`src/rtl/sr04_ranger.sv`:
```
// HC-SR04 ranging controller: periodic trigger, echo timing on a 1 MHz clock,
// and divider-free conversion of echo width to whole centimetres.
module sr04_ranger #(
    parameter int TRIG_US    = 10,
    parameter int PERIOD_US  = 60000,
    parameter int TIMEOUT_US = 30000,
    parameter int DIV_US     = 58,
    parameter int DW         = 10
) (
    input  logic          clk_1m,
    input  logic          rst_n,
    input  logic          en,
    output logic          s1_trig,
    input  logic          s1_echo,
    output logic [DW-1:0] dist_cm,
    output logic          dist_vld,
    output logic          echo_err,
    output logic          busy
);

    localparam int TW = $clog2(TIMEOUT_US + 1);
    localparam int UW = $clog2(DIV_US + 1);
    // Headroom beyond one period: a late echo can finish after the period mark.
    localparam int PW = $clog2(PERIOD_US + TRIG_US + 2 * TIMEOUT_US + 8);

    localparam logic [TW-1:0] TRIG_LAST = TW'(TRIG_US - 1);
    localparam logic [TW-1:0] TO_LAST   = TW'(TIMEOUT_US - 1);
    localparam logic [UW-1:0] US_LAST   = UW'(DIV_US - 1);
    localparam logic [PW-1:0] PER_LAST  = PW'(PERIOD_US - 1);
    localparam logic [DW-1:0] CM_MAX    = '1;

    localparam logic [2:0] IDLE = 3'd0;
    localparam logic [2:0] TRIG = 3'd1;
    localparam logic [2:0] WAIT = 3'd2;
    localparam logic [2:0] MEAS = 3'd3;
    localparam logic [2:0] DONE = 3'd4;
    localparam logic [2:0] HOLD = 3'd5;

    logic [2:0]    state, state_n;
    logic          err_n;
    logic          echo_m, echo_s, echo_d;
    logic          rise, fall;
    logic [TW-1:0] t_cnt;
    logic [PW-1:0] per_cnt;
    logic [UW-1:0] us_cnt;
    logic [DW-1:0] cm_cnt;

    always_ff @(posedge clk_1m or negedge rst_n) begin
        if (!rst_n) begin
            echo_m <= 1'b0;
            echo_s <= 1'b0;
            echo_d <= 1'b0;
        end else begin
            echo_m <= s1_echo;
            echo_s <= echo_m;
            echo_d <= echo_s;
        end
    end

    assign rise = echo_s & ~echo_d;
    assign fall = ~echo_s & echo_d;
    assign busy = (state != IDLE);

    // Rise beats timeout while waiting; timeout beats fall once the echo width reaches the limit.
    always_comb begin
        state_n = state;
        err_n   = 1'b0;
        case (state)
            IDLE: if (en) state_n = TRIG;
            TRIG: begin
                if (!en)                     state_n = IDLE;
                else if (t_cnt == TRIG_LAST) state_n = WAIT;
            end
            WAIT: begin
                if (!en)                   state_n = IDLE;
                else if (rise)             state_n = MEAS;
                else if (t_cnt == TO_LAST) begin
                    state_n = HOLD;
                    err_n   = 1'b1;
                end
            end
            MEAS: begin
                if (!en) state_n = IDLE;
                else if (t_cnt == TO_LAST) begin
                    state_n = HOLD;
                    err_n   = 1'b1;
                end else if (fall) state_n = DONE;
            end
            DONE: state_n = HOLD;
            HOLD: begin
                if (!en)                     state_n = IDLE;
                else if (per_cnt >= PER_LAST) state_n = TRIG;
            end
            default: state_n = IDLE;
        endcase
    end

    always_ff @(posedge clk_1m or negedge rst_n) begin
        if (!rst_n) begin
            state    <= IDLE;
            s1_trig  <= 1'b0;
            dist_cm  <= '0;
            dist_vld <= 1'b0;
            echo_err <= 1'b0;
            t_cnt    <= '0;
            per_cnt  <= '0;
            us_cnt   <= '0;
            cm_cnt   <= '0;
        end else begin
            state    <= state_n;
            s1_trig  <= (state_n == TRIG);
            echo_err <= err_n;
            dist_vld <= (state == DONE);
            if (state == DONE) dist_cm <= cm_cnt;

            if (state_n != state)                                  t_cnt <= '0;
            else if (state == TRIG || state == WAIT || state == MEAS) t_cnt <= t_cnt + TW'(1);

            if (state_n == TRIG && state != TRIG) per_cnt <= '0;
            else if (state != IDLE)               per_cnt <= per_cnt + PW'(1);

            // Every MEAS cycle counts, including the one where the fall is seen.
            if (state == WAIT) begin
                us_cnt <= '0;
                cm_cnt <= '0;
            end else if (state == MEAS) begin
                if (us_cnt == US_LAST) begin
                    us_cnt <= '0;
                    if (cm_cnt != CM_MAX) cm_cnt <= cm_cnt + DW'(1);
                end else begin
                    us_cnt <= us_cnt + UW'(1);
                end
            end
        end
    end

endmodule

```
`config.mk`:
```
export PLATFORM = asap7
export DESIGN_NAME = sr04_ranger
export DESIGN_NICKNAME = d
export VERILOG_FILES = /design/src/rtl/sr04_ranger.sv
export SDC_FILE = /design/constraint.sdc
export NUM_CORES = 1
export LEC_CHECK = 0
export ABC_AREA = 1
export BUFFER_PORTS_ARGS = -buffer_cell BUFx2_ASAP7_75t_R
export CAP_MARGIN = 10
export CELL_PAD_IN_SITES_DETAIL_PLACEMENT = 2
export CELL_PAD_IN_SITES_GLOBAL_PLACEMENT = 2
export CORE_ASPECT_RATIO = 0.6
export CORE_UTILIZATION = 38
export CORNER = BC
export CTS_CLUSTER_SIZE = 16
export DETAILED_ROUTE_END_ITERATION = 10
export PLACE_DENSITY_LB_ADDON = 0.1
export SLEW_MARGIN = 30
export SYNTH_ARGS = -nofsm -noshare
export SYNTH_HDL_FRONTEND = slang
export SYNTH_SLANG_ARGS = --single-unit
```
`constraint.sdc`:
```
# times in ps, capacitances in fF
create_clock -name clk_1m -period 230 [get_ports clk_1m]
set_input_delay 34.5 -clock clk_1m [delete_from_list [all_inputs] [get_ports clk_1m]]
set_output_delay 34.5 -clock clk_1m [all_outputs]
set_load 1 [all_outputs]
```
==> results of run 1 <==
-- layout make-up --
type	count	area [sq um]
sequential	67	25.4
tie	67	2.93
timing repair buffer	146	13.7
inverter	83	3.81
clock inverter	5	0.700
multi-input combinational	361	40.0
tap	76	2.22
clock buffer	11	1.39
fill	1208	88.8
-- worst max-delay path, delay by kind of cell, from the launching register on --
kind                   cells  cell delay (ps)
buffers and inverters      3               50
AOI/OAI and AO/OA          4               38
and+or+nand+nor            6               76
DFF                        1               57
-- power by group --
group | switching [mW] | total [mW] | internal, mW
registers | 0.00948 | 0.283 | 0.274
clock network | 0.192 | 0.360 | 0.168
logic | 0.148 | 0.256 | 0.108
total | 0.349 | 0.899 | 0.550
-- state kept, by name, summed over array words and instances, names as in the netlist --
register / flops
per_cnt: 17
t_cnt: 15
cm_cnt: 10
dist_cm: 10
us_cnt: 6
state: 3
dist_vld: 1
echo_d: 1
echo_err: 1
echo_m: 1
echo_s: 1
s1_trig: 1
-- through the flow --
step	total power [mW]	hold slack (ps)
after global placement	0.529	31.3
final	0.899	6.31
after detailed placement	0.534	31.5
after CTS	0.906	3.95
after global routing	0.931	3.39
after floorplan	0.459	17.6
-- cells by family (layout without fill, tap and decap cells) --
logic type             Yosys count  count (layout)  synth area share, %
AO/OA/AOI/OAI                   95              95                 14.8
flip-flops                      67              67                 36.5
XOR/XNOR                        30              30                 6.91
buffers and inverters          101             245                 8.17
AND/OR/NAND/NOR                236             236                 33.5
other                            1              67               0.0628
-- placed cells by master (no fill, tap or decap) --
cell type and instances:
BUFx3 102, NAND2x1 82, INVx1 75, DFFASRHQNx1 67, TIEHIx1 67, NOR2x1 61, OAI21x1 46, XOR2x2 28
AO21x1 25, AND3x1 22, BUFx2 22, BUFx6f 21, NAND2x2 19, AND2x2 18, AOI21x1 17, NAND3x1 13
BUFx4 9, NOR2x2 6, INVx2 6, NAND3x2 6, OA21x2 5, AND2x4 4, INVx5 3, AND3x4 2
XNOR2x2 2, INVx4 2, BUFx12 2, INVx3 1, OR2x2 1, NOR3x1 1, AND4x1 1, AO32x1 1
AOI211x1 1, CKINVDCx5p33 1, BUFx4f 1
-- final timing paths --
check,from,to,slack [ps],cells after the start
setup reg to reg,t_cnt[4]$_DFFE_PN0P_,per_cnt[1]$_DFFE_PN0P_,-11,13
hold reg to reg,echo_m$_DFF_PN0_,echo_s$_DFF_PN0_,32,1
setup / recovery,t_cnt[4]$_DFFE_PN0P_,per_cnt[1]$_DFFE_PN0P_,-11,13
max in group asynchronous,rst_n,cm_cnt[2]$_DFFE_PN0P_,155,4
hold / removal,s1_echo,echo_m$_DFF_PN0_,6,3
min in group asynchronous,rst_n,t_cnt[3]$_DFFE_PN0P_,12,3
-- layer usage --
metal / track usage [%] / vias up / share of wire, %
M1: - / 1973 / -
M2: 20.6 / 2858 / 47
M3: 16.7 / 127 / 47
M4: 1.93 / 19 / 4.4
M7: 0 / - / 0
M6: 0 / 0 / 0
M5: 1.35 / 0 / 1.1
-- timing repair --
action,4_1_cts,5_1_grt
hold buffers,5,0
resized for setup,16,5
gates cloned,3,1
pin swaps,19,5
endpoints found under the setup margin,38,41
hold endpoints to repair,15,0
setup buffers,15,2
==> run metrics, run 1 <==
clock sink total 67; DR vias/cell roughly 6.1; Max-Slew Margin vs Limit between 70% and 80%; Core Footprint roughly 180 sq um; Post-Route Utilization a little over 50%; final setup fails 32; DIE HEIGHT approximately 12 um; Final Net Count roughly 740; worst-path fanout max 7; Slew @ Worst Pin a little under 70 ps; FFs w/ async S/R, synth 100%; DR WL M3 approximately 730 um; critical path arrival 276 ps; synth warn 1; Top-Level Pins 18; cells along the critical path INVx1 > NOR2x1 > NAND2x1 > NOR2x1 > AOI21x1 > OAI21x1 > AND2x4 > AND2x4 > AOI21x1 > BUFx6f > BUFx6f > NAND2x1 > OAI21x1; placed standard-cell area ~85 sq um; final instance area between 90 and 100 sq um; Routed WL per cell roughly 1.9 um; worst endpoint required time about 260 ps; H-tree depth 3; gpl congestion approximately 0.56; WL final 1560 um; placed cells 774; die area approximately 240 sq um; Worst Hold Class in2reg; cells after synthesis between 500 and 600; row cnt 38; dpl hpwl approximately 1200 um; synth unique cells 31; Main synth FF type DFFASRHQNx1; P&R area growth vs syn 29.4%; PD cells between 9000 and 10,000 mW/mm^2; Static Leak roughly 57 nW; crit end category flop; clk slew on worst S/H paths 19 ps; worst-skew pair later-pin latency slightly below 50 ps; setup ws final -10.8 ps; critical path type reg2reg; DRC viols 0; Max Slew Vio Count 0; TritonCTS clock tree built; n_diodes 0; Port Buffers 17; Worst Skew roughly 3.7 ps; Synth Register Bits 67; max-cap check violation count 0; area leader, netlist DFFASRHQNx1; vias after detailed routing approximately 5,000; largest net degree at the start of global routing 38; status finished with violations; Peak VDD IR about 0.0047 V; Clock Tree Root BUFx4; setup tns final -268 ps; antenna viol nets, final 0; total global routing overflow 0; Num CTS Buffers 9; M4 wire length between 60 and 70 um; final count of hold timing violations 0; Initial Util between 30% and 40%; top-area cell type share of the netlist area between 30% and 40%; First-pass DRT Iterations 4; Die X roughly 19 um; vias in the first global route slightly above 5,000; share of layout cells above drive strength 1 35.3%; period utilization 105%; WL M2 between 700 and 800 um; fin cells ~800; first-pass GRT wire length 2550 um; Mapped Avg Cell Area 0.131 sq um; Post-Place Setup Slack -9.70 ps; sequential area share after synthesis a little over a third; top cells by count, synth NAND2x1 (85), INVx1 (79), DFFASRHQNx1 (67); most common cell in the synthesized netlist NAND2x1; fmax around 4.2 GHz; Initial DRC Count 38; Cell Area, Synth around 70 sq um; RSZ-0062 raised after global routing true; clock period minus worst slack 241 ps; Slowest-stage cell, CP DFFASRHQNx1; CTS max path bufs 2; top cells by area, synth DFFASRHQNx1 (36%), NAND2x1 (11%), NOR2x1 (8.3%), OAI21x1 (7.7%), XOR2x2 (6.4%); CP max stage delay about 57 ps; gr usage total between 8 and 9%; violated checks setup timing; CP startpoint kind flop
(Power assumes the default switching activity.)
==> run 2, diff against run 1 <==
--- a/config.mk
+++ b/config.mk
@@ -11,6 +11,7 @@
 export CELL_PAD_IN_SITES_DETAIL_PLACEMENT = 2
 export CELL_PAD_IN_SITES_GLOBAL_PLACEMENT = 2
 export CORE_ASPECT_RATIO = 0.6
+export CORE_MARGIN = 2
 export CORE_UTILIZATION = 38
 export CORNER = BC
 export CTS_CLUSTER_SIZE = 16
==> constraint.sdc (replaced) <==
# times in ps, capacitances in fF
create_clock -name clk_1m -period 230 [get_ports clk_1m]
set_input_delay 46 -clock clk_1m [delete_from_list [all_inputs] [get_ports clk_1m]]
set_output_delay 46 -clock clk_1m [all_outputs]
set_load 1 [all_outputs]
==> run 2 against run 1 <==
Compared with the run above:
- the run still ends with setup timing unresolved
- critical path depth unchanged
- design area down 0.49%
- sequential share of layout area up 0.14 points
- clock power down 9.4%
- register-to-register slack worse by 8 ps
- clock-buffer cell count unchanged
- final cell count unchanged
- fmax down 3.0%
- global-route usage down 2.3 points
- non-clock buffer count unchanged
- worst hold slack better by 1.3 ps
- largest cell class unchanged
- largest power group unchanged
==> run metrics, run 2 (synthesis results as in run 1) <==
Port Buffers 17; Clock Tree Root BUFx4; final setup fails 32; final instance area roughly 90 sq um; RSZ-0062 raised after global routing true; vias in the first global route between 5,000 and 6,000; die area between 300 and 400 sq um; P&R area growth vs syn 28.8%; setup ws final -18.3 ps; Die X about 21 um; H-tree depth 3; placed cells slightly below 800; row cnt 38; DRC viols 0; most frequent cells in the layout BUFx3 (108), NAND2x1 (80), INVx1 (74); vias after detailed routing between 5,000 and 6,000; most common cell after layout, fill and taps aside BUFx3; TritonCTS clock tree built; Final Net Count around 740; DIE HEIGHT 14.5 um; total global routing overflow 0; antenna viol nets, final 0; status finished with violations; first-pass GRT wire length 2460 um; worst-path fanout max 5; Routed WL per cell between 1.5 and 2 um; setup tns final -398 ps; Core Footprint between 150 and 200 sq um; Slew @ Worst Pin approximately 93 ps; FILL cells 1,232; Num CTS Buffers 9; CTS max path bufs 2; DR vias/cell ~6; gpl congestion 0.556; Top reg by flops per_cnt; largest net degree at the start of global routing 26; share of layout cells above drive strength 1 34.7%; Worst Hold Class in2reg; n_diodes 0; max-cap check violation count 0; dpl hpwl approximately 1200 um; Largest regs per_cnt x17, t_cnt x15; worst-skew pair later-pin latency between 40 and 50 ps; Worst Skew 3.51 ps; WL final around 1600 um; clock sink total 67; clock period minus worst slack ~250 ps; fin cells ~800; PD cells 9740 mW/mm^2; Max Slew Vio Count 0; CP startpoint kind flop; critical path type reg2reg; clk slew on worst S/H paths 18 ps; final count of hold timing violations 0; Top-Level Pins 18; Peak VDD IR about 0.0031 V; critical path arrival 282 ps; Initial Util 39.0%; max FFs per register 17; worst endpoint required time between 200 and 300 ps; period utilization 108%; violated checks setup timing; placed standard-cell area approximately 86 sq um; Initial DRC Count between 100 and 150; crit end category flop; Static Leak 56.6 nW; hold slack around 7.6 ps; gr usage total a little over 6%; First-pass DRT Iterations 3; Max-Slew Margin vs Limit 71.0%; R2R Setup Slk -18 ps; fmax between 4 and 5 GHz
## run 2: changes by cell type in the layout (fill, tap and decap cells not counted), sizes merged
cell,before,now
CKINVDC,1,0
INV,87,88
## run 2: through the flow
step	utilization [%]	total power, mW	setup WS (ps)
4_1_cts	49.0	0.860	-14.7
2_1_floorplan	-	0.459	-20.8
3_5_place_dp	48.0	0.534	-12.3
3_3_place_gp	48.0	0.530	-7.94
6_report	50.3	0.873	-18.3
5_1_grt	50.3	0.907	-27.4
## run 2: power by group
group	internal (mW)	switching (mW)
Sequential	0.274	0.0108
Clock	0.142	0.184
Combinational	0.118	0.145
Total	0.534	0.339
## run 2: area by class of cell
| cell class | instances | area (sq um) | area share [%] |
|---|---|---|---|
| flip-flops and latches | 67 | 25.4 | 28.3 |
| clock buffers | 11 | 1.22 | 1.37 |
| inverters | 83 | 3.82 | 4.26 |
| multi-input cells | 361 | 39.4 | 43.9 |
| tie cells | 67 | 2.93 | 3.27 |
| clock inverters | 5 | 0.437 | 0.488 |
| repair buffers | 146 | 14.3 | 15.9 |
| well taps | 76 | 2.22 | 2.47 |
## run 2: path summary, 6_finish.rpt
path / from / to / depth (start not counted)
max: t_cnt[8]$_DFFE_PN0P_ / per_cnt[13]$_DFFE_PN0P_ / 13
min: s1_echo / echo_m$_DFF_PN0_ / 2
max reg2reg: t_cnt[8]$_DFFE_PN0P_ / per_cnt[13]$_DFFE_PN0P_ / 13
min reg2reg: echo_m$_DFF_PN0_ / echo_s$_DFF_PN0_ / 1
max in group asynchronous: rst_n / cm_cnt[7]$_DFFE_PN0P_ / 3
min in group asynchronous: rst_n / dist_cm[2]$_DFFE_PN0P_ / 2
## run 2: routing by layer
metal | part of all wire (%) | track usage [%] | vias up | wire [um]
M1 | - | - | 1977 | -
M2 | 46 | 15.0 | 2910 | 721
M3 | 48 | 11.8 | 121 | 746
M4 | 5.0 | 1.58 | 23 | 79
M5 | 1.2 | 1.11 | 0 | 19
M6 | 0 | 0 | 0 | 0
M7 | 0 | 0 | - | 0
## run 2: what timing repair did
action,CTS,global route
setup buffers,1,8
cloned,0,5
hold buffers,1,1
resized for setup,1,12
endpoints found under the setup margin,32,39
pin swaps,2,13
endpoints found under the hold margin,1,1
## run 2: critical path, cell delays in order, from the launching register on
cell and delay, ps:
DFFASRHQNx1 54, NAND2x1 19, INVx1 10, NAND2x1 12
NOR2x1 14, NAND2x1 15, NAND2x1 9, NAND2x1 10
AND2x4 15, AND2x4 13, AOI21x1 11, BUFx6f 19
BUFx10 21, OAI21x1 9
==> run 3, diff against run 2 <==
--- a/config.mk
+++ b/config.mk
@@ -16,7 +16,7 @@
 export CORNER = BC
 export CTS_CLUSTER_SIZE = 16
 export DETAILED_ROUTE_END_ITERATION = 10
-export PLACE_DENSITY_LB_ADDON = 0.1
+export PLACE_DENSITY_LB_ADDON = 0.12
 export SLEW_MARGIN = 30
 export SYNTH_ARGS = -nofsm -noshare
 export SYNTH_HDL_FRONTEND = slang
==> run 3 against run 2 <==
Compared with the run above:
- the flow still finishes with violations (setup timing)
- non-clock buffer count fell by 7
- sequential share of layout area rose by 0.44 points
- wire length fell by 0.19%
- worst hold slack lost 0.35 ps
- setup slack gained 4.5 ps
- design area decreased by 1.5%
- combinational power shrank 9.1%
- fmax up 1.9%
- clock power decreased by 1%
- largest power group unchanged
- sequential cell count unchanged
- clock-buffer cell count is the same
- power down 3.1%
- critical endpoint is now per_cnt[3]$_DFFE_PN0P_
- critical path type unchanged
==> run metrics, run 3 (synthesis results as in run 1) <==
status finished with violations; Largest regs per_cnt x17, t_cnt x15; Worst Hold Class in2reg; total global routing overflow 0; PD cells about 9600 mW/mm^2; Max Slew Vio Count 0; largest net degree at the start of global routing 53; Initial DRC Count 81; setup tns final -245 ps; most frequent cells in the layout BUFx3 (106), NAND2x1 (81), INVx1 (75); TritonCTS clock tree built; Die X around 21 um; antenna viol nets, final 0; Clock Tree Root BUFx4; fin cells 809; share of layout cells above drive strength 1 between 30 and 40%; final setup fails 31; Worst Skew about 3.2 ps; Max-Slew Margin vs Limit between 70% and 80%; P&R area growth vs syn 26.8%; First-pass DRT Iterations 2; Final Net Count between 700 and 800; FILL cells roughly 1,200; vias after detailed routing around 5,000; Port Buffers 17; first-pass GRT wire length around 2500 um; clock period minus worst slack around 240 ps; violated checks setup timing; worst endpoint required time approximately 270 ps; vias in the first global route roughly 5,000; critical path type reg2reg; crit end category flop; R2R Setup Slk -14 ps; worst-path fanout max 14; Initial Util between 30 and 40%; max-cap check violation count 0; Routed WL per cell 1.93 um; Core Footprint 178 sq um; RSZ-0062 raised after global routing true; Post-Route Utilization between 40 and 50%; DRC viols 0; H-tree depth 3; CTS max path bufs 2; DR vias/cell between 6 and 7; n_diodes 0; Peak VDD IR between 0.003 and 0.004 V; critical path arrival ~290 ps; row cnt 38; max FFs per register 17; period utilization 106%; Top-Level Pins 18; final count of hold timing violations 0; Top reg by flops per_cnt; clk slew on worst S/H paths roughly 18 ps; DIE HEIGHT about 14 um; Num CTS Buffers 9; gr usage total approximately 6.3%; CP startpoint kind flop; setup ws final -13.8 ps; WL final 1560 um; fmax approximately 4.1 GHz; die area approximately 310 sq um; gpl congestion ~0.56; dpl hpwl 1200 um; worst-skew pair later-pin latency just under 50 ps; placed cells ~770; Slew @ Worst Pin just under 80 ps; clock sink total 67; Static Leak 55.5 nW; most common cell after layout, fill and taps aside BUFx3
run 3: cell types whose count changed in the layout (fill, tap and decap cells not counted), sizes merged:
cell  delta
BUF      -7
run 3: worst paths after layout:
check                                     start                endpoint  cells past startpoint
setup / recovery           t_cnt[8]$_DFFE_PN0P_  per_cnt[3]$_DFFE_PN0P_                     13
hold / removal                          s1_echo        echo_m$_DFF_PN0_                      2
setup reg to reg           t_cnt[8]$_DFFE_PN0P_  per_cnt[3]$_DFFE_PN0P_                     13
hold reg to reg                echo_m$_DFF_PN0_        echo_s$_DFF_PN0_                      1
max in group asynchronous                 rst_n    t_cnt[4]$_DFFE_PN0P_                      3
min in group asynchronous                 rst_n  dist_cm[3]$_DFFE_PN0P_                      2
run 3: layer usage:
metal | part of all wire, % | track usage, % | wire length [um] | vias to the layer above
M5 | 1.4 | 1.17 | 22 | 0
M2 | 48 | 16.5 | 747 | 2873
M3 | 45 | 11.7 | 704 | 133
M6 | 0 | 0 | 0 | 0
M4 | 5.8 | 1.63 | 90 | 23
M1 | - | - | - | 1964
M7 | 0 | 0 | 0 | -
run 3: final cells by class:
cell class              count  area [sq um]  area share, %
multi-input cells         361          39.6           44.9
flip-flops and latches     67          25.4           28.8
repair buffers            139          12.7           14.4
inverters                  83          3.81           4.31
tie cells                  67          2.93           3.32
well taps                  76          2.22           2.51
clock buffers              11          1.22           1.39
clock inverters             5         0.423          0.479
run 3: repair_timing:
| action | in CTS | in global routing |
|---|---|---|
| resized for setup | 6 | 7 |
| endpoints found under the hold margin | 2 | 0 |
| setup endpoints to repair | 34 | 41 |
| gates cloned | 1 | 1 |
| pin swaps | 7 | 9 |
| setup buffers | 12 | 6 |
| hold buffers | 2 | 0 |
run 3: per-stage QoR:
stage / cell area, sq um / power, mW / setup WS [ps] / hold WS [ps]
floorplan: 73.4 / 0.459 / -20.8 / 29.1
global placement: 84.2 / 0.522 / -8.01 / 31.2
detailed placement: 84.2 / 0.527 / -11.5 / 31.3
CTS: 87.5 / 0.853 / -10.2 / 3.80
global route: 88.3 / 0.878 / -21.4 / 3.18
finish: 88.3 / 0.846 / -13.8 / 7.29
run 3: critical path, stage by stage, from the launching register on:
cell and delay (ps):
DFFASRHQNx1 50, NAND2x1 20, INVx1 10, NAND2x1 10, NOR2x1 15, NAND2x1 18, NAND2x1 9, NAND2x1 10
AND2x4 15, AND2x4 13, AOI21x1 13, BUFx6f 23, NAND2x1 15, OAI21x1 9
run 3: power breakdown:
part           internal (mW)  switching [mW]  leakage (nW)
Combinational         0.0977           0.141          47.5
Sequential             0.274          0.0111          6.79
Clock                  0.141           0.181          1.27
Total                  0.513           0.333          55.5
